**src/rtl/mil_std_csr_bank_if.sv**
```systemverilog
// rtl/mil_std_csr_bank_if.sv - Avalon-MM-style register bus between the HPS bridge and the CSR bank
interface mil_std_csr_bank_if #(
    parameter int ADDR_W = 5
);
    logic [ADDR_W-1:0] address;
    logic              read;
    logic              write;
    logic [15:0]       writedata;
    logic [15:0]       readdata;
    logic              readdatavalid;

    modport master (
        output address, read, write, writedata,
        input  readdata, readdatavalid
    );

    modport slave (
        input  address, read, write, writedata,
        output readdata, readdatavalid
    );
endinterface

```
**src/rtl/mil_std_csr_bank.sv**
```systemverilog
// rtl/mil_std_csr_bank.sv - multi-channel MIL-STD-1553 CSR bank with receive FIFOs and combined interrupt
module mil_std_csr_bank #(
    parameter int CH_CNT        = 2,
    parameter int RX_FIFO_DEPTH = 4
) (
    input  logic                   clk_i,
    input  logic                   rst_n_i,
    mil_std_csr_bank_if.slave      avs,
    output logic                   irq_o,
    output logic [CH_CNT-1:0]      rcv_enable_o,
    input  logic [CH_CNT-1:0]      rcv_busy_i,
    input  logic [CH_CNT-1:0]      rcv_valid_i,
    input  logic [16*CH_CNT-1:0]   rcv_data_i,
    input  logic [CH_CNT-1:0]      rcv_sync_c_i,
    input  logic [CH_CNT-1:0]      rcv_parity_err_i,
    output logic [CH_CNT-1:0]      xmt_enable_o,
    input  logic [CH_CNT-1:0]      xmt_busy_i,
    input  logic [CH_CNT-1:0]      xmt_done_i,
    output logic [CH_CNT-1:0]      xmt_send_o,
    output logic [16*CH_CNT-1:0]   xmt_data_o,
    output logic [CH_CNT-1:0]      xmt_sync_c_o
);
    localparam int AW  = $clog2(CH_CNT) + 4;
    localparam int CHW = (CH_CNT > 1) ? $clog2(CH_CNT) : 1;
    localparam int PW  = $clog2(RX_FIFO_DEPTH);
    localparam int LW  = PW + 1;

    // Per-channel register state
    logic [CH_CNT-1:0]            rcv_en;
    logic [CH_CNT-1:0][15:0]      rcv_ie;
    logic [CH_CNT-1:0][1:0]       rcv_vec;
    logic [CH_CNT-1:0]            xmt_en;
    logic [CH_CNT-1:0][15:0]      xmt_ie;
    logic [CH_CNT-1:0]            xmt_vec;
    logic [CH_CNT-1:0][15:0]      xmt_word;
    logic [CH_CNT-1:0]            xmt_sync;

    // Receive FIFOs: entry is {parity, sync_c, data}
    logic [17:0]                  fifo_mem [CH_CNT][RX_FIFO_DEPTH];
    logic [CH_CNT-1:0][PW-1:0]    rd_ptr;
    logic [CH_CNT-1:0][PW-1:0]    wr_ptr;
    logic [CH_CNT-1:0][LW-1:0]    level;

    logic [CHW-1:0]  ch;
    logic            ch_ok;
    logic [3:0]      idx;
    logic            rd_req;
    logic [15:0]     rd_mux;
    logic [17:0]     head;
    logic            head_ok;
    logic [CH_CNT-1:0] wsel, pop, push_ok, ovf, flush, send_ok;
    logic            irq_any;

    assign idx    = avs.address[3:0];
    // A simultaneous write wins; the read is dropped entirely.
    assign rd_req = avs.read && !avs.write;

    generate
        if (CH_CNT > 1) begin : g_multi
            assign ch = avs.address[AW-1:4];
        end else begin : g_single
            assign ch = '0;
        end
        if (CH_CNT == (1 << CHW)) begin : g_full_range
            assign ch_ok = 1'b1;
        end else begin : g_part_range
            assign ch_ok = (ch < CHW'(CH_CNT));
        end
    endgenerate

    assign rcv_enable_o = rcv_en;
    assign xmt_enable_o = xmt_en;
    assign xmt_data_o   = xmt_word;
    assign xmt_sync_c_o = xmt_sync;

    // Per-channel strobes: bus decode, FIFO push/pop/flush, send qualification, interrupt cause
    always_comb begin
        wsel    = '0;
        pop     = '0;
        push_ok = '0;
        ovf     = '0;
        flush   = '0;
        send_ok = '0;
        irq_any = 1'b0;
        for (int c = 0; c < CH_CNT; c++) begin
            logic hit;
            logic push_req;
            logic full;
            hit        = ch_ok && (ch == CHW'(c));
            wsel[c]    = avs.write && hit;
            pop[c]     = rd_req && hit && (idx == 4'd3) && (level[c] != '0);
            flush[c]   = wsel[c] && (idx == 4'd0) && !avs.writedata[0];
            push_req   = rcv_valid_i[c] && rcv_en[c] && !flush[c];
            full       = (level[c] == LW'(RX_FIFO_DEPTH));
            push_ok[c] = push_req && (!full || pop[c]);
            ovf[c]     = push_req && full && !pop[c];
            send_ok[c] = wsel[c] && (idx == 4'd9) && avs.writedata[0]
                         && xmt_en[c] && !xmt_busy_i[c];
            irq_any    = irq_any | (|(rcv_vec[c] & rcv_ie[c][1:0]))
                                 | (xmt_vec[c] & xmt_ie[c][0]);
        end
    end

    // Read mux for the addressed channel; an empty FIFO reads as all zero
    always_comb begin
        rd_mux  = '0;
        head    = fifo_mem[ch][rd_ptr[ch]];
        head_ok = (level[ch] != '0);
        if (ch_ok) begin
            case (idx)
                4'd0:    rd_mux = {rcv_busy_i[ch], 14'b0, rcv_en[ch]};
                4'd1:    rd_mux = rcv_ie[ch];
                4'd2:    rd_mux = {14'b0, rcv_vec[ch]};
                4'd3:    rd_mux = head_ok ? head[15:0] : 16'h0000;
                4'd4:    rd_mux = {{(8-LW){1'b0}}, level[ch], 7'b0, head_ok & head[16]};
                4'd5:    rd_mux = {15'b0, head_ok & head[17]};
                4'd6:    rd_mux = {xmt_busy_i[ch], 14'b0, xmt_en[ch]};
                4'd7:    rd_mux = xmt_ie[ch];
                4'd8:    rd_mux = {15'b0, xmt_vec[ch]};
                4'd10:   rd_mux = xmt_word[ch];
                4'd11:   rd_mux = {xmt_sync[ch], 15'b0};
                default: rd_mux = '0;
            endcase
        end
    end

    // FIFO storage needs no reset: the level counters gate every read of it
    always_ff @(posedge clk_i) begin
        for (int c = 0; c < CH_CNT; c++) begin
            if (push_ok[c]) begin
                fifo_mem[c][wr_ptr[c]] <= {rcv_parity_err_i[c], rcv_sync_c_i[c], rcv_data_i[16*c +: 16]};
            end
        end
    end

    // Register file, FIFO pointers, vectors, send pulse, read response and interrupt
    always_ff @(posedge clk_i or negedge rst_n_i) begin
        if (!rst_n_i) begin
            rcv_en            <= '0;
            rcv_ie            <= '0;
            rcv_vec           <= '0;
            xmt_en            <= '0;
            xmt_ie            <= '0;
            xmt_vec           <= '0;
            xmt_word          <= '0;
            xmt_sync          <= '0;
            rd_ptr            <= '0;
            wr_ptr            <= '0;
            level             <= '0;
            xmt_send_o        <= '0;
            irq_o             <= 1'b0;
            avs.readdata      <= '0;
            avs.readdatavalid <= 1'b0;
        end else begin
            avs.readdatavalid <= rd_req;
            if (rd_req) begin
                avs.readdata <= rd_mux;
            end
            irq_o      <= irq_any;
            xmt_send_o <= send_ok;
            for (int c = 0; c < CH_CNT; c++) begin
                if (wsel[c]) begin
                    case (idx)
                        4'd0:    rcv_en[c]   <= avs.writedata[0];
                        4'd1:    rcv_ie[c]   <= avs.writedata;
                        4'd6:    xmt_en[c]   <= avs.writedata[0];
                        4'd7:    xmt_ie[c]   <= avs.writedata;
                        4'd10:   xmt_word[c] <= avs.writedata;
                        4'd11:   xmt_sync[c] <= avs.writedata[15];
                        default: ;
                    endcase
                end
                // Set events are OR-ed after the W1C mask so a same-cycle set wins
                rcv_vec[c] <= (rcv_vec[c] & ~((wsel[c] && idx == 4'd2) ? avs.writedata[1:0] : 2'b00))
                              | {ovf[c], push_ok[c]};
                xmt_vec[c] <= (xmt_vec[c] & ~(wsel[c] && idx == 4'd8 && avs.writedata[0]))
                              | xmt_done_i[c];
                if (flush[c]) begin
                    rd_ptr[c] <= wr_ptr[c];
                    level[c]  <= '0;
                end else begin
                    if (push_ok[c]) wr_ptr[c] <= wr_ptr[c] + 1'b1;
                    if (pop[c])     rd_ptr[c] <= rd_ptr[c] + 1'b1;
                    level[c] <= level[c] + LW'(push_ok[c]) - LW'(pop[c]);
                end
            end
        end
    end
endmodule

```
**src/flat_wrapper.sv**
```systemverilog
// flat-port wrapper written by rule: the top's interface ports become plain ports
module mil_std_csr_bank_flat 
#(
    parameter int CH_CNT        = 2,
    parameter int RX_FIFO_DEPTH = 4
)
  (clk_i, rst_n_i, irq_o, rcv_enable_o, rcv_busy_i, rcv_valid_i, rcv_data_i, rcv_sync_c_i, rcv_parity_err_i, xmt_enable_o, xmt_busy_i, xmt_done_i, xmt_send_o, xmt_data_o, xmt_sync_c_o, avs_address, avs_read, avs_write, avs_writedata, avs_readdata, avs_readdatavalid);
  mil_std_csr_bank_if #(.ADDR_W((5))) avs_i ();
  input  logic clk_i;
  input  logic rst_n_i;
  output logic irq_o;
  output logic [CH_CNT-1:0] rcv_enable_o;
  input  logic [CH_CNT-1:0] rcv_busy_i;
  input  logic [CH_CNT-1:0] rcv_valid_i;
  input  logic [16*CH_CNT-1:0] rcv_data_i;
  input  logic [CH_CNT-1:0] rcv_sync_c_i;
  input  logic [CH_CNT-1:0] rcv_parity_err_i;
  output logic [CH_CNT-1:0] xmt_enable_o;
  input  logic [CH_CNT-1:0] xmt_busy_i;
  input  logic [CH_CNT-1:0] xmt_done_i;
  output logic [CH_CNT-1:0] xmt_send_o;
  output logic [16*CH_CNT-1:0] xmt_data_o;
  output logic [CH_CNT-1:0] xmt_sync_c_o;
  input wire logic [$bits(avs_i.address)-1:0] avs_address;
  input wire logic [$bits(avs_i.read)-1:0] avs_read;
  input wire logic [$bits(avs_i.write)-1:0] avs_write;
  input wire logic [$bits(avs_i.writedata)-1:0] avs_writedata;
  output wire logic [$bits(avs_i.readdata)-1:0] avs_readdata;
  output wire logic [$bits(avs_i.readdatavalid)-1:0] avs_readdatavalid;
  assign avs_i.address = avs_address;
  assign avs_i.read = avs_read;
  assign avs_i.write = avs_write;
  assign avs_i.writedata = avs_writedata;
  assign avs_readdata = avs_i.readdata;
  assign avs_readdatavalid = avs_i.readdatavalid;
  mil_std_csr_bank #(.CH_CNT(CH_CNT), .RX_FIFO_DEPTH(RX_FIFO_DEPTH)) u_core (.clk_i(clk_i), .rst_n_i(rst_n_i), .avs(avs_i), .irq_o(irq_o), .rcv_enable_o(rcv_enable_o), .rcv_busy_i(rcv_busy_i), .rcv_valid_i(rcv_valid_i), .rcv_data_i(rcv_data_i), .rcv_sync_c_i(rcv_sync_c_i), .rcv_parity_err_i(rcv_parity_err_i), .xmt_enable_o(xmt_enable_o), .xmt_busy_i(xmt_busy_i), .xmt_done_i(xmt_done_i), .xmt_send_o(xmt_send_o), .xmt_data_o(xmt_data_o), .xmt_sync_c_o(xmt_sync_c_o));
endmodule
```
**config.mk**
```make
export PLATFORM = asap7
export DESIGN_NAME = mil_std_csr_bank_flat
export DESIGN_NICKNAME = d
export VERILOG_FILES = /design/src/rtl/mil_std_csr_bank_if.sv /design/src/rtl/mil_std_csr_bank.sv /design/src/flat_wrapper.sv
export SDC_FILE = /design/constraint.sdc
export NUM_CORES = 1
export LEC_CHECK = 0
export ABC_AREA = 0
export BUFFER_PORTS_ARGS = -buffer_cell BUFx2_ASAP7_75t_R
export CORE_UTILIZATION = 35
export CORNER = BC
export CTS_BUF_LIST = BUFx4_ASAP7_75t_R
export DETAILED_ROUTE_END_ITERATION = 10
export PLACE_DENSITY = 0.59
export SLEW_MARGIN = 20
export SYNTH_ARGS = -nofsm -noshare
export SYNTH_HDL_FRONTEND = slang
export SYNTH_SLANG_ARGS = --single-unit
```
**constraint.sdc**
```tcl
# times in ps, capacitances in fF
create_clock -name clk_i -period 350 [get_ports clk_i]
set_clock_uncertainty 15 [all_clocks]
set_input_delay 17.5 -clock clk_i [delete_from_list [all_inputs] [get_ports clk_i]]
set_output_delay 17.5 -clock clk_i [all_outputs]
set_load 1 [all_outputs]
```
**asap7_excerpts/config.mk**
```make
# From asap7/config.mk (excerpt)
# A value set with ?= is a default, which the design's own settings replace.
export DONT_USE_CELLS          = *x1p*_ASAP7* *xp*_ASAP7*
export DONT_USE_CELLS          += SDF* ICG*
export IO_PLACER_H             ?= M4
export IO_PLACER_V             ?= M5
export PLACE_DENSITY ?= 0.60
export MIN_ROUTING_LAYER       ?= M2
export MIN_CLK_ROUTING_LAYER   ?= M4
export MAX_ROUTING_LAYER       ?= M7
```
**asap7_excerpts/tech.lef**
```lef
# From asap7/lef/asap7_tech_1x_201209.lef (excerpt)
LAYER M2
  TYPE ROUTING ;
  DIRECTION HORIZONTAL ;
  WIDTH 0.018 ;
  PITCH 0.045 0.036 ;
END M2
LAYER M3
  TYPE ROUTING ;
  DIRECTION VERTICAL ;
  PITCH 0.036 ;
  WIDTH 0.018 ;
END M3
LAYER M4
  TYPE ROUTING ;
  DIRECTION HORIZONTAL ;
  PITCH 0.048 ;
  WIDTH 0.024 ;
END M4
LAYER M5
  TYPE ROUTING ;
  DIRECTION VERTICAL ;
  PITCH 0.048 ;
  WIDTH 0.024 ;
END M5
LAYER M6
  TYPE ROUTING ;
  DIRECTION HORIZONTAL ;
  PITCH 0.064 ;
  WIDTH 0.032 ;
END M6
LAYER M7
  TYPE ROUTING ;
  DIRECTION VERTICAL ;
  PITCH 0.064 ;
  WIDTH 0.032 ;
  TYPE ROUTING ;
  DIRECTION VERTICAL ;
END M7
# From asap7/lef/asap7sc7p5t_28_R_1x_220121a.lef (excerpt)
SITE asap7sc7p5t
  CLASS CORE ;
  SIZE 0.054 BY 0.270 ;
END asap7sc7p5t
```
**asap7_excerpts/setRC.tcl**
```tcl
# From asap7/setRC.tcl (excerpt)
# kohm/um and fF/um, for estimates until the routed wires are extracted.
set_layer_rc -layer M2 -resistance 4.62311E-02 -capacitance 1.84542E-01
set_layer_rc -layer M3 -resistance 3.63251E-02 -capacitance 1.53955E-01
set_layer_rc -layer M4 -resistance 2.03083E-02 -capacitance 1.89434E-01
set_layer_rc -layer M5 -resistance 1.93005E-02 -capacitance 1.71593E-01
set_layer_rc -layer M6 -resistance 1.18619E-02 -capacitance 1.76146E-01
set_layer_rc -layer M7 -resistance 1.25311E-02 -capacitance 1.47030E-01
set_wire_rc -signal -resistance 3.23151E-02 -capacitance 1.73323E-01
set_wire_rc -clock -resistance 5.13971E-02 -capacitance 1.44549E-01
```
**asap7_excerpts/cells.lib**
```liberty
/* Parts of the Liberty data used for synthesis and timing (excerpt, values as in the source).
   Cells: for some kinds of gate, the type with the most instances after synthesis (run 1). It also
   covers part of the worst setup path after synthesis (run 1). Delay tables are given for some arcs
   of that path, cut to the rows and columns near its slews and loads. Where several tables fit an
   arc's edges, the slowest sets its delay; tables that set no delay on this path are left out.
   Further tables are examples, with their first few index points only. All files have the units and
   conditions of the first. Everything else is left out. */
/* asap7/lib/NLDM/asap7sc7p5t_AO_RVT_FF_nldm_211120.lib.gz */
library (asap7sc7p5t_AO_RVT_FF_nldm_211120) {
  delay_model : table_lookup;
  capacitive_load_unit (1,ff);
  leakage_power_unit : "1pW";
  time_unit : "1ps";
  voltage_unit : "1V";
  input_threshold_pct_fall : 50;
  input_threshold_pct_rise : 50;
  nom_temperature : 0;
  nom_voltage : 0.77;
  output_threshold_pct_fall : 50;
  output_threshold_pct_rise : 50;
  slew_lower_threshold_pct_fall : 10;
  slew_lower_threshold_pct_rise : 10;
  slew_upper_threshold_pct_fall : 90;
  slew_upper_threshold_pct_rise : 90;
  operating_conditions (PVT_0P77V_0C) {
    process : 1;
    temperature : 0;
    voltage : 0.77;
  }
  lu_table_template (delay_template_7x7_x1) {
    variable_1 : input_net_transition;
    variable_2 : total_output_net_capacitance;
  }
  cell (AO21x1_ASAP7_75t_R) {
    area : 0.08748;
    leakage_power () {
      value : 82.0151;
    }
    pin (Y) {
      direction : output;
      function : "(A1 * A2) + (B)";
    }
    pin (A1) {
      direction : input;
      capacitance : 0.620008;
    }
    pin (A2) {
      direction : input;
      capacitance : 0.634173;
    }
    pin (B) {
      direction : input;
      capacitance : 0.634463;
    }
  }
  cell (AOI211x1_ASAP7_75t_R) {
    area : 0.17496;
    pin (Y) {
      direction : output;
      function : "(!A1 * !B * !C) + (!A2 * !B * !C)";
      timing () {
        related_pin : "A2";
        timing_sense : negative_unate;
        timing_type : combinational;
        cell_fall (delay_template_7x7_x1) {
          index_1 ("5, 10, 20");
          index_2 ("2.88, 5.76, 11.52, 23.04");
          values ( \
            "20.5179, 32.0951, 55.1416, 101.084", \
            "21.8739, 33.5663, 56.4637, 102.451", \
            "24.9554, 36.5249, 59.4617, 105.434" \
          );
        }
      }
    }
    pin (A1) {
      direction : input;
      capacitance : 0.91577;
    }
    pin (A2) {
      direction : input;
      capacitance : 0.997;
    }
    pin (B) {
      direction : input;
      capacitance : 0.975073;
    }
    pin (C) {
      direction : input;
      capacitance : 1.05968;
    }
  }
}
/* asap7/lib/NLDM/asap7sc7p5t_INVBUF_RVT_FF_nldm_220122.lib.gz */
library (asap7sc7p5t_INVBUF_RVT_FF_nldm_211120) {
  cell (INVx1_ASAP7_75t_R) {
    area : 0.04374;
    leakage_power () {
      value : 32.6162;
    }
    pin (Y) {
      direction : output;
      function : "!A";
    }
    pin (A) {
      direction : input;
      capacitance : 0.683716;
    }
  }
}
/* asap7/lib/NLDM/asap7sc7p5t_SIMPLE_RVT_FF_nldm_211120.lib.gz */
library (asap7sc7p5t_SIMPLE_RVT_FF_nldm_250407) {
  lu_table_template (delay_template_7x7) {
    variable_1 : input_net_transition;
    variable_2 : total_output_net_capacitance;
  }
  cell (AND3x1_ASAP7_75t_R) {
    area : 0.08748;
    pin (Y) {
      direction : output;
      function : "(A * B * C)";
      timing () {
        related_pin : "C";
        timing_sense : positive_unate;
        timing_type : combinational;
        cell_rise (delay_template_7x7) {
          index_1 ("5, 10, 20");
          index_2 ("1.44, 2.88");
          values ( \
            "19.7394, 24.1915", \
            "20.4043, 24.8589", \
            "21.6116, 26.0782" \
          );
        }
      }
    }
    pin (A) {
      direction : input;
      capacitance : 0.653322;
    }
    pin (B) {
      direction : input;
      capacitance : 0.612447;
    }
    pin (C) {
      direction : input;
      capacitance : 0.645417;
    }
  }
  cell (FAx1_ASAP7_75t_R) {
    area : 0.20412;
    pin (CON) {
      direction : output;
      function : "(!A * !B) + (!A * !CI) + (!B * !CI)";
      timing () {
        related_pin : "B";
        timing_sense : negative_unate;
        timing_type : combinational;
        when : "(A * !CI)";
        cell_fall (delay_template_7x7) {
          index_1 ("10, 20, 40");
          index_2 ("0.72, 1.44");
          values ( \
            "13.5649, 16.6264", \
            "16.4631, 19.5495", \
            "20.6092, 24.6017" \
          );
        }
      }
    }
    pin (SN) {
      direction : output;
      function : "(A * B * !CI) + (A * !B * CI) + (!A * B * CI) + (!A * !B * !CI)";
    }
    pin (A) {
      direction : input;
      capacitance : 2.04328;
    }
    pin (B) {
      direction : input;
      capacitance : 2.24198;
    }
    pin (CI) {
      direction : input;
      capacitance : 1.65129;
    }
  }
  cell (NAND2x1_ASAP7_75t_R) {
    area : 0.08748;
    cell_leakage_power : 73.0228;
    leakage_power () {
      value : 73.0228;
    }
    pin (Y) {
      direction : output;
      function : "(!A) + (!B)";
      timing () {
        related_pin : "A";
        timing_sense : negative_unate;
        timing_type : combinational;
        cell_rise (delay_template_7x7) {
          index_1 ("40, 80, 160");
          index_2 ("0.72, 1.44, 2.88");
          values ( \
            "16.4925, 19.5726, 24.8797", \
            "22.6271, 26.6672, 33.6571", \
            "31.9254, 37.2873, 46.4897" \
          );
        }
      }
    }
    pin (A) {
      direction : input;
      capacitance : 1.07898;
    }
    pin (B) {
      direction : input;
      capacitance : 1.08055;
    }
  }
  cell (NOR2x1_ASAP7_75t_R) {
    area : 0.08748;
    cell_leakage_power : 45.8729;
    leakage_power () {
      value : 45.8729;
    }
    pin (Y) {
      direction : output;
      function : "(!A * !B)";
      timing () {
        related_pin : "B";
        timing_sense : negative_unate;
        timing_type : combinational;
        cell_rise (delay_template_7x7) {
          index_1 ("5, 10, 20");
          index_2 ("0.72, 1.44");
          values ( \
            "5.97304, 7.93538", \
            "7.35075, 9.4301", \
            "9.11875, 11.9025" \
          );
        }
      }
    }
    pin (A) {
      direction : input;
      capacitance : 1.08944;
    }
    pin (B) {
      direction : input;
      capacitance : 1.10419;
    }
  }
  cell (XNOR2x2_ASAP7_75t_R) {
    area : 0.16038;
    pin (Y) {
      direction : output;
      function : "(A * B) + (!A * !B)";
      timing () {
        related_pin : "B";
        timing_sense : negative_unate;
        timing_type : combinational;
        when : "!A";
        cell_fall (delay_template_7x7) {
          index_1 ("5, 10");
          index_2 ("1.44, 2.88, 5.76");
          values ( \
            "24.56, 27.1547, 31.4057", \
            "25.7601, 28.3497, 32.6001" \
          );
        }
      }
    }
    pin (A) {
      direction : input;
      capacitance : 1.08224;
    }
    pin (B) {
      direction : input;
      capacitance : 1.01434;
    }
  }
}
/* asap7/lib/NLDM/asap7sc7p5t_SEQ_RVT_FF_nldm_220123.lib */
library (asap7sc7p5t_SEQ_RVT_FF_nldm_220123) {
  lu_table_template (delay_template_7x7) {
    variable_1 : input_net_transition;
    variable_2 : total_output_net_capacitance;
  }
  power_lut_template (passive_power_template_7x1) {
    variable_1 : input_transition_time;
  }
  cell (DFFASRHQNx1_ASAP7_75t_R) {
    area : 0.37908;
    pin (QN) {
      direction : output;
      function : "IQN";
      timing () {
        related_pin : "CLK";
        timing_sense : non_unate;
        timing_type : rising_edge;
        cell_fall (delay_template_7x7) {
          index_1 ("5, 10");
          index_2 ("2.88, 5.76");
          values ( \
            "46.7566, 56.3899", \
            "48.2945, 57.9249" \
          );
        }
      }
    }
    pin (CLK) {
      direction : input;
      capacitance : 0.503152;
    }
    pin (D) {
      direction : input;
      capacitance : 0.623429;
    }
    pin (RESETN) {
      direction : input;
      capacitance : 0.802909;
    }
    pin (SETN) {
      direction : input;
      capacitance : 1.16446;
    }
    ff (IQN,IQNN) {
      clear : "!SETN";
      clocked_on : "CLK";
      next_state : "!D";
      preset : "!RESETN";
    }
  }
  cell (DFFHQNx1_ASAP7_75t_R) {
    area : 0.2916;
    leakage_power () {
      value : 150.698;
    }
    pin (QN) {
      direction : output;
      function : "IQN";
    }
    pin (CLK) {
      direction : input;
      capacitance : 0.52201;
      internal_power () {
        when : "(!D * !QN)";
        fall_power (passive_power_template_7x1) {
          index_1 ("5, 10");
          values ( \
            "0.729938, 0.724046" \
          );
        }
      }
    }
    pin (D) {
      direction : input;
      capacitance : 0.62135;
    }
    ff (IQN,IQNN) {
      clocked_on : "CLK";
      next_state : "!D";
    }
  }
}
```
# ---- The excerpt's cells in the synthesized netlist (run 1)
# cell count total_area_um2
set synth_cell_usage {}
lappend synth_cell_usage {NOR2x1 182 15.921}
lappend synth_cell_usage {AO21x1 180 15.746}
lappend synth_cell_usage {DFFHQNx1 144 41.990}
lappend synth_cell_usage {DFFASRHQNx1 142 53.829}
lappend synth_cell_usage {INVx1 120 5.249}
lappend synth_cell_usage {NAND2x1 117 10.235}
lappend synth_cell_usage {AOI211x1 30 5.249}
lappend synth_cell_usage {AND3x1 27 2.362}
lappend synth_cell_usage {XNOR2x2 11 1.764}
lappend synth_cell_usage {FAx1 2 0.408}
lappend synth_cell_usage {{other types (34)} 544 58.612}
lappend synth_cell_usage {{all cells} 1499 211.366}

# ---- Slew, load and delay along the worst setup path after synthesis (run 1)
# OpenSTA, ideal clock, no wires.
dict set report synth_path_start {
  path_type {register -> register}
  launch_clock_arrival_ps 0.0
}
# cell pins edges in_slew_ps load_fF cell_delay_ps
set synth_path_arcs {}
lappend synth_path_arcs {DFFASRHQNx1 CLK->QN rise->fall 0.0 3.32 46.7}
lappend synth_path_arcs {INVx1 A->Y fall->rise 28.9 1.28 12.5}
lappend synth_path_arcs {AND3x1 C->Y rise->rise 15.1 2.44 24.1}
lappend synth_path_arcs {AOI211x1 A2->Y rise->fall 19.3 6.30 38.5}
lappend synth_path_arcs {NAND2x1 A->Y fall->rise 66.2 2.24 27.8}
lappend synth_path_arcs {FAx1 B->CON rise->fall 31.2 1.08 20.6}
lappend synth_path_arcs {XNOR2x2 A->Y fall->rise 25.1 1.01 24.0}
lappend synth_path_arcs {XNOR2x2 B->Y rise->fall 8.1 1.10 24.7}
lappend synth_path_arcs {NOR2x1 B->Y fall->rise 8.0 0.62 6.5}
dict set report synth_path_end {
  t_arrival_ps 225.4
  required_time_ps 320.1
  setup_slack_ps 94.7
}

==> impl_metrics.tcl, run 1 <==
set metrics [dict create \
    synthSimpleGateAreaFrac_pct 20.1 \
    tns_ps 0 \
    synth_comb_area_leader "compound AO/OA/AOI/OAI gates" \
    power_density_mw_per_mm2 21400 \
    cts_tree "done" \
    timing.final.crit_share_pct 83.1 \
    crit_start "u_core.rd_ptr[2]$_DFFE_PN0P_" \
    fin_crit_ps 291 \
    dieHeight_um 26.6 \
    clockRootBuffer "BUFx4" \
    synth_top_area_share_pct 25.5 \
    hp-class "in2async" \
    worstPathArrival_ps 345 \
    synth_area_leader_cell "DFFASRHQNx1" \
    cp.required_ps 404 \
    postRouteAntennaNets 0 \
    die_area_um2 706 \
    wl_m4_um 531 \
    grt_first_pass_wirelength_um 8360 \
    start_kind "flip-flop" \
    vias 16700 \
    drv_cap 0 \
    syn_avg_cell_area_um2 0.141 \
    async_flop_share_pct 49.7 \
    antennaDiodeCount 0 \
    r2r_end "u_core.avs.readdata[1]$_DFFE_PN0P_" \
    crit_fanout 29 \
    firstDrtPassIters 4 \
    syn2layout_area_growth_pct 24.0 \
    rrSetupSlack_ps 59 \
    clock-sinks 286 \
    synth_most_common_cell "NOR2x1" \
    use_m3_pct 17.7 \
    grt_use_m2_pct 23.3 \
    drc 0 \
    clk_latency_ps 76 \
    setup_viol 0 \
    cp_common_cell "NAND2x1" \
    finish.utilization_pct 44.0 \
    wire_per_inst_um 2.35 \
    grt_max_degree 91 \
    status "finished clean" \
    cp_slowest_cell "NAND2x1" \
    slew_viol_final 0 \
    power_leakage_uw 0.141 \
    routed_via_density 7.10 \
    syn_area_um2 211 \
    synth-compound-area-share_pct 26.0 \
    grt_pass1_vias 14900 \
    p_total_uw 5620 \
    grt_usage_pct 9.32 \
    synth_fa_ha_area_share_pct 0.193 \
    synth-seq-cells 286 \
    post-cts-setup-buffer-count 0 \
    cts_buffers 50 \
    cts_buffer_depth 3 \
    ys_warn_count 1 \
    synth_xor_area_share_pct 0.986 \
    place_hpwl_um 3580 \
    ys.flop_type "DFFHQNx1" \
    use_m4_pct 2.30 \
    hold_violations 0 \
    cpPeakStageDelay_ps 68 \
    clk_pin_slew_worst_paths_ps 14 \
    tightest_slew_ps 194 \
    final_nets 2210 \
    drt_iter0_markers 299 \
    routabilityCongestion 0.560 \
    start_util_pct 35.5 \
    core_um2 596 \
    worst_setup_path_end_kind "flip-flop" \
    irDropWorstVdd_uv 4950 \
    routed-wl-m3_um 2520 \
    drive_above_1_share_pct 44.6 \
    top_usage_layer "M2" \
    cts_max_level 2 \
    synthCells 1499 \
    m2_length_um 2290 \
    rr_worst_depth 7 \
    max_freq_mhz 3440 \
    synthDistinctLibCells 44 \
    seq_area_frac_synth_pct 45.3 \
    rows 90 \
    die_w_um 26.6 \
    rsz0062_at_grt "no" \
    synth_area_leaders "DFFASRHQNx1 25%, DFFHQNx1 20%, NOR2x1 7.5%" \
    io_buffers 126 \
    grt-ovfl-total 0 \
    crit_path_cell_trace "NAND2x1 > OA21x2 > NAND2x1 > OA211x2 > OR3x1 > AO32x1 > BUFx2" \
    slew_headroom_pct 39.3 \
    fillerInstances 2973 \
    r2r-start "u_core.rd_ptr[2]$_DFFE_PN0P_" \
    synth_commonest_cells "182 x NOR2x1, 180 x AO21x1, 144 x DFFHQNx1" \
    critPathKind "reg2reg" \
    routed_wl_um 5520 \
    io_pins 127 \
]
==> worst max-delay path by stage <==
stage,endpoint,slack (ps),cells after the start
after floorplan,u_core.level[2]$_DFF_PN0_,95,8
after global placement,u_core.fifo_mem[0][25]$_DFFE_PP_,62,8
after detailed placement,u_core.fifo_mem[0][30]$_DFFE_PP_,62,8
after CTS,u_core.avs.readdata[1]$_DFFE_PN0P_,69,7
after global routing,u_core.avs.readdata[1]$_DFFE_PN0P_,56,7
final,u_core.avs.readdata[1]$_DFFE_PN0P_,59,7
==> metal layers <==
layer | share of wire, % | vias to the layer above
M7 | 0 | -
M6 | 0 | 0
M5 | 3.4 | 0
M4 | 9.6 | 163
M3 | 46 | 963
M2 | 41 | 9304
M1 | - | 6256
==> registers in the layout, summed over array words and instances (netlist names) <==
| name | flops |
|---|---|
| u_core.wr_ptr | 4 |
| u_core.fifo_mem | 144 |
| u_core.xmt_enable_o | 2 |
| u_core.xmt_sync_c_o | 2 |
| u_core.level | 6 |
| u_core.rcv_enable_o | 2 |
| u_core.avs.readdata | 16 |
| u_core.rcv_vec | 4 |
| u_core.xmt_data_o | 32 |
| u_core.xmt_ie | 32 |
| u_core.rcv_ie | 32 |
| u_core.xmt_vec | 2 |
| u_core.irq_o | 1 |
| u_core.avs.readdatavalid | 1 |
| u_core.rd_ptr | 4 |
| u_core.xmt_send_o | 2 |
==> through the flow <==
stage	std cells	cell area [um^2]	worst slack (ps)	hold WS, ps
2_1_floorplan	1640	218	94.7	-14.4
3_3_place_gp	1859	224	62.0	12.1
3_5_place_dp	1859	224	62.2	12.7
4_1_cts	2333	261	69.2	-29.8
5_1_grt	2351	262	55.6	0.273
6_report	2351	262	59.3	3.46
==> final cells by class <==
| cell class | instances | area (um^2) | share of cell area (%) |
|---|---|---|---|
| Inverter | 121 | 5.32 | 2.03 |
| Tie cell | 142 | 6.21 | 2.37 |
| Multi-Input combinational cell | 981 | 99.9 | 38.1 |
| Timing Repair Buffer | 557 | 41.3 | 15.8 |
| Sequential cell | 286 | 95.8 | 36.6 |
| Clock inverter | 6 | 0.408 | 0.156 |
| Clock buffer | 78 | 7.96 | 3.04 |
| Tap cell | 180 | 5.25 | 2.00 |
==> power breakdown <==
part           internal [uW]  total [uW]  switching [uW]
clock                    531         990             459
combinational           1280        2260             985
sequential              1980        2370             385
==> repair_timing <==
action / CTS / global route
hold endpoints to repair: 419 / 17
hold buffers: 390 / 18
resized for setup: 0 / 0
==> cells in the final DEF (no fill, tap or decap), drive strengths merged <==
cell       count
AND4           8
INV          127
NAND3          2
OR5            2
NAND2        117
DFFASRHQN    142
AND5           5
NOR2         193
OA222         10
OR4            9
AO21         227
AOI22          1
XNOR2         11
AO211          1
AND2          32
DFFHQN       144
AND3          27
AOI21          3
XOR2           2
AOI221         1
OR2           33
OAI21         18
OA211         68
OA21          93
OAI22          9
OA22          13
AO221         11
FA             2
OA31           3
AOI211        30
BUF          635
OR3           36
AO32          13
TIEHI        142
NOR3           1
==> cells by family (layout without fill, tap and decap cells) <==
kind of cell / Yosys count / count (layout)
adder cells (fa/ha/maj): 2 / 2
AO/OA/AOI/OAI: 501 / 501
AND/OR/NAND/NOR: 465 / 465
buffers and inverters: 231 / 762
XOR/XNOR: 13 / 13
flip-flops: 286 / 286
other: 1 / 142
==> worst max-delay path, delay by kind of cell (launching register included) <==
family / cells / cell delay [ps]
DFF: 1 / 51
AOI/OAI and AO/OA: 3 / 96
buffers and inverters: 1 / 13
and+or+nand+nor: 3 / 97
(Power assumes the default switching activity.)
==> inputs of run 2 (changes only) <==
- PLACE_DENSITY: 0.59 -> 0.61
- clock period: 350 -> 266 ps (I/O delays scaled with it)
==> impl_metrics.tcl, run 2 (synthesized netlist as in run 1, its figures left out) <==
set metrics [dict create \
    setup_viol 0 \
    syn2layout_area_growth_pct 26.3 \
    cts_buffer_depth 3 \
    rr_worst_depth 9 \
    grt_first_pass_wirelength_um 8340 \
    tns_ps 0 \
    critPathKind "reg2reg" \
    routed_wl_um 5490 \
    drt_iter0_markers 345 \
    routed_via_density 7.03 \
    crit_path_cell_trace "INVx1 > NAND2x1 > BUFx2 > AO211x2 > OR3x1 > BUFx6f > NAND2x1 > OA21x2 > BUFx2" \
    r2r_end "u_core.fifo_mem[0][53]$_DFFE_PP_" \
    worstPathArrival_ps 305 \
    dpl-instance-area_um2 228 \
    io_buffers 126 \
    place_hpwl_um 3660 \
    postRouteAntennaNets 0 \
    multi_input_area_um2 99.9 \
    max_freq_mhz 3950 \
    start_util_pct 35.5 \
    grt_pass1_vias 15200 \
    ctsHoldBuffers 399 \
    cp.required_ps 318 \
    vias 16800 \
    drive_above_1_share_pct 45.8 \
    cp_slowest_cell "DFFASRHQNx1" \
    wire_per_inst_um 2.29 \
    fin_crit_ps 253 \
    power_leakage_uw 0.146 \
    routabilityCongestion 0.583 \
    largest_reg_flops 144 \
    hp-class "in2reg" \
    slew_headroom_pct 36.2 \
    rsz0062_at_grt "no" \
    holdCritStartpoint "rcv_parity_err_i[0]" \
    layout.area.seq_um2 95.8 \
    cts_tree "done" \
    grt-ovfl-total 0 \
    power_density_mw_per_mm2 27800 \
    die_area_um2 706 \
    final_common_cell "BUFx2" \
    io_pins 127 \
    final_nets 2252 \
    drv_cap 0 \
    crit_fanout 36 \
    layout_common_cells "540 x BUFx2, 182 x NOR2x1, 180 x AO21x1, 144 x DFFHQNx1" \
    fillerInstances 2971 \
    hold_path_depth 7 \
    worst_setup_path_end_kind "flip-flop" \
    core_um2 596 \
    irDropWorstVdd_uv 6470 \
    clk_latency_ps 76 \
    grt_max_degree 56 \
    cts-resized-gates 0 \
    tightest_slew_ps 204 \
    status "finished clean" \
    clock-sinks 286 \
    cts_buffers 49 \
    post-cts-setup-buffer-count 0 \
    cts_max_level 2 \
    rows 90 \
    hold-path-endpoint "u_core.fifo_mem[0][17]$_DFFE_PP_" \
    slew_viol_final 0 \
    start_kind "flip-flop" \
    clk_pin_slew_worst_paths_ps 14 \
    hold_violations 0 \
    r2r-start "u_core.rcv_enable_o[0]$_DFFE_PN0P_" \
    clockRootBuffer "BUFx4" \
    rrSetupSlack_ps 13 \
    grt_usage_pct 9.25 \
    timing.final.crit_share_pct 95.2 \
    dieHeight_um 26.6 \
    die_w_um 26.6 \
    antennaDiodeCount 0 \
    cpPeakStageDelay_ps 49 \
    fin_area_um2 267 \
    drc 0 \
    firstDrtPassIters 7 \
]
==> run 2: worst max-delay path, delay by kind of cell, from the launching register on <==
kind / cells / cell delay [ps]
AO/OA/AOI/OAI: 2 / 41
buffers and inverters: 4 / 67
flip-flops: 1 / 49
AND/OR/NAND/NOR: 3 / 53
==> run 2: power breakdown <==
part	switching, uW	total [uW]	internal [uW]
Sequential	509	3110	2610
Combinational	1290	2980	1690
Clock	613	1310	702
==> run 2: through the flow <==
stage | hold slack [ps] | util (%) | setup WS, ps | cells | total power [uW]
floorplan | -18.6 | - | 10.7 | 1640 | 5500
global placement | 15.0 | 38.3 | 17.4 | 1895 | 5840
detailed placement | 15.0 | 38.3 | 16.5 | 1895 | 5870
CTS | -31.6 | 44.6 | 25.3 | 2380 | 7400
global route | 0.146 | 44.8 | 6.56 | 2396 | 7650
finish | 5.12 | 44.8 | 12.7 | 2396 | 7410
==> run 2: layout make-up <==
type	instances	share of cell area, %
inverter	121	1.99
multi-input combinational	981	37.4
clock buffer	78	2.98
timing repair buffer	600	17.2
clock inverter	8	0.213
tie	142	2.33
tap	180	1.97
sequential	286	35.9
==> run 2: how the worst max path moves through the flow <==
stage                                                   from                             endpoint  slack (ps)  depth (start not counted)
after floorplan                    u_core.level[2]$_DFF_PN0_            u_core.level[2]$_DFF_PN0_          11                          8
after global placement                        avs_address[4]  u_core.avs.readdata[10]$_DFFE_PN0P_          17                          8
after detailed placement                      avs_address[1]     u_core.fifo_mem[1][68]$_DFFE_PP_          16                          9
after CTS                          u_core.level[0]$_DFF_PN0_            u_core.level[2]$_DFF_PN0_          25                          8
after global routing      u_core.rcv_enable_o[0]$_DFFE_PN0P_     u_core.fifo_mem[0][53]$_DFFE_PP_           7                          9
final                     u_core.rcv_enable_o[0]$_DFFE_PN0P_     u_core.fifo_mem[0][53]$_DFFE_PP_          13                          9
==> run 2: routing by layer <==
| metal | track usage [%] | vias up | wire, um |
|---|---|---|---|
| M1 | - | 6343 | - |
| M2 | 22.9 | 9378 | 2230 |
| M3 | 18.0 | 966 | 2560 |
| M4 | 2.13 | 146 | 517 |
| M5 | 2.23 | 0 | 177 |
| M6 | 0 | 0 | 0 |
| M7 | 0 | - | 0 |
==> inputs of run 3 (changes only) <==
- RECOVER_POWER: not set -> 100
==> impl_metrics.tcl, run 3 (synthesized netlist as in run 1, its figures left out) <==
set metrics [dict create \
    grt_first_pass_wirelength_um 8340 \
    drive_above_1_share_pct 45.4 \
    routed_via_density 6.99 \
    worstPathArrival_ps 315 \
    grt_pass1_vias 15200 \
    start_util_pct 35.5 \
    rsz0062_at_grt "no" \
    io_pins 127 \
    power_leakage_uw 0.143 \
    worst_setup_path_end_kind "flip-flop" \
    irDropWorstVdd_uv 6470 \
    slew_headroom_pct 37.2 \
    cp.required_ps 324 \
    postRouteAntennaNets 0 \
    layout.cells.non_filler 2396 \
    die_area_um2 706 \
    r2r-start "u_core.level[4]$_DFF_PN0_" \
    hold_violations 0 \
    status "finished clean" \
    rr_worst_depth 7 \
    dieHeight_um 26.6 \
    m2_length_um 2220 \
    final_nets 2252 \
    rrSetupSlack_ps 8 \
    start_kind "flip-flop" \
    largest_reg_flops 144 \
    slew_viol_final 0 \
    cts_max_level 2 \
    firstDrtPassIters 4 \
    drc 0 \
    rows 90 \
    crit_end "u_core.fifo_mem[1][64]$_DFFE_PP_" \
    antennaDiodeCount 0 \
    core_um2 596 \
    power_density_mw_per_mm2 27800 \
    clockRootBuffer "BUFx4" \
    place_hpwl_um 3660 \
    dp.cells 1895 \
    clk_latency_ps 76 \
    timing.final.crit_share_pct 96.9 \
    hp-class "in2reg" \
    clk_pin_slew_worst_paths_ps 13 \
    drv_cap 0 \
    layout_common_cells "569 x BUFx2, 189 x NOR2x1, 180 x AO21x1, 144 x DFFHQNx1" \
    final_common_cell "BUFx2" \
    die_w_um 26.6 \
    crit_fanout 36 \
    cts_buffers 49 \
    routabilityCongestion 0.583 \
    tightest_slew_ps 201 \
    grt_max_degree 56 \
    setup_viol 0 \
    fillerInstances 2996 \
    r2r_end "u_core.fifo_mem[1][64]$_DFFE_PP_" \
    max_freq_mhz 3880 \
    critPathKind "reg2reg" \
    wire_per_inst_um 2.29 \
    cts-resized-gates 0 \
    cts_buffer_depth 3 \
    tns_ps 0 \
    grt_usage_pct 9.25 \
    drt_iter0_markers 401 \
    clock-sinks 286 \
    io_buffers 126 \
    syn2layout_area_growth_pct 25.6 \
    wl_m4_um 524 \
    vias 16700 \
    routed-wl-m3_um 2570 \
    cts_tree "done" \
    routed_wl_um 5490 \
    crit_start "u_core.level[4]$_DFF_PN0_" \
    fin_crit_ps 258 \
    grt-ovfl-total 0 \
]
==> run 3: changes by cell type in the layout (fill, tap and decap cells not counted) <==
cell / before / now
INVx1: 119 / 121
BUFx3: 37 / 20
NOR2x1: 182 / 189
BUFx6f: 23 / 11
INVx2: 6 / 4
BUFx2: 540 / 569
NOR2x2: 11 / 4
==> run 3: layer usage <==
layer / share of wire, % / global-route usage, %
M2: 40 / 22.9
M3: 47 / 18.0
M4: 9.5 / 2.13
M5: 3.3 / 2.23
M6: 0 / 0
M7: 0 / 0
==> run 3: power by group <==
| group | switching, uW | leakage, uW | total (uW) | internal [uW] |
|---|---|---|---|---|
| Sequential | 501 | 0.0385 | 3110 | 2610 |
| Combinational | 1290 | 0.0984 | 2960 | 1670 |
| Clock | 614 | 0.00631 | 1320 | 702 |
| Total | 2400 | 0.143 | 7380 | 4980 |
==> run 3: final cells by class <==
cell class | count | area, um^2 | share of cell area, %
clock buffer | 78 | 7.96 | 3.00
clock inverter | 8 | 0.569 | 0.214
inverter | 121 | 5.29 | 1.99
multi-input combinational | 981 | 99.5 | 37.5
sequential | 286 | 95.8 | 36.1
tap | 180 | 5.25 | 1.98
tie | 142 | 6.21 | 2.34
timing repair buffer | 600 | 44.8 | 16.9
==> run 3: metrics by stage <==
stage | setup slack (ps) | power (uW) | utilization [%] | hold WS [ps] | cell area [um^2]
after floorplan | 10.7 | 5500 | - | -18.6 | 218
after global placement | 17.4 | 5840 | 38.3 | 15.0 | 228
after detailed placement | 16.5 | 5870 | 38.3 | 15.0 | 228
after CTS | 25.3 | 7400 | 44.6 | -31.6 | 266
after global routing | 3.63 | 7610 | 44.5 | 0.174 | 265
final | 8.35 | 7380 | 44.5 | 4.73 | 265
==> run 3: worst min-delay path by stage <==
stage                               from  depth (start not counted)  slack (ps)                            endpoint
after detailed placement   xmt_done_i[0]                          2          15         u_core.xmt_vec[0]$_DFF_PN0_
final                     avs_address[4]                          6           5  u_core.avs.readdata[4]$_DFFE_PN0P_
after global placement     xmt_done_i[0]                          2          15         u_core.xmt_vec[0]$_DFF_PN0_
after CTS                  xmt_done_i[0]                          5         -32         u_core.xmt_vec[0]$_DFF_PN0_
after global routing      avs_address[1]                          7         0.2  u_core.rcv_enable_o[1]$_DFFE_PN0P_
after floorplan                  rst_n_i                          0         -19  u_core.avs.readdata[0]$_DFFE_PN0P_
==> run 3: what timing repair did <==
item / 4_1_cts / 5_1_grt
endpoints found under the hold margin: 423 / 14
setup endpoints to repair: 0 / 0
hold buffers: 399 / 16
setup buffers: 0 / 0
==> run 3: worst max-delay path, stage by stage (launching register included) <==
cell and delay (ps):
DFFASRHQNx1 57, NAND2x1 21, OR2x2 18, OA211x2 28, AND3x1 20, BUFx3 37, NOR2x1 19, AO21x2 21
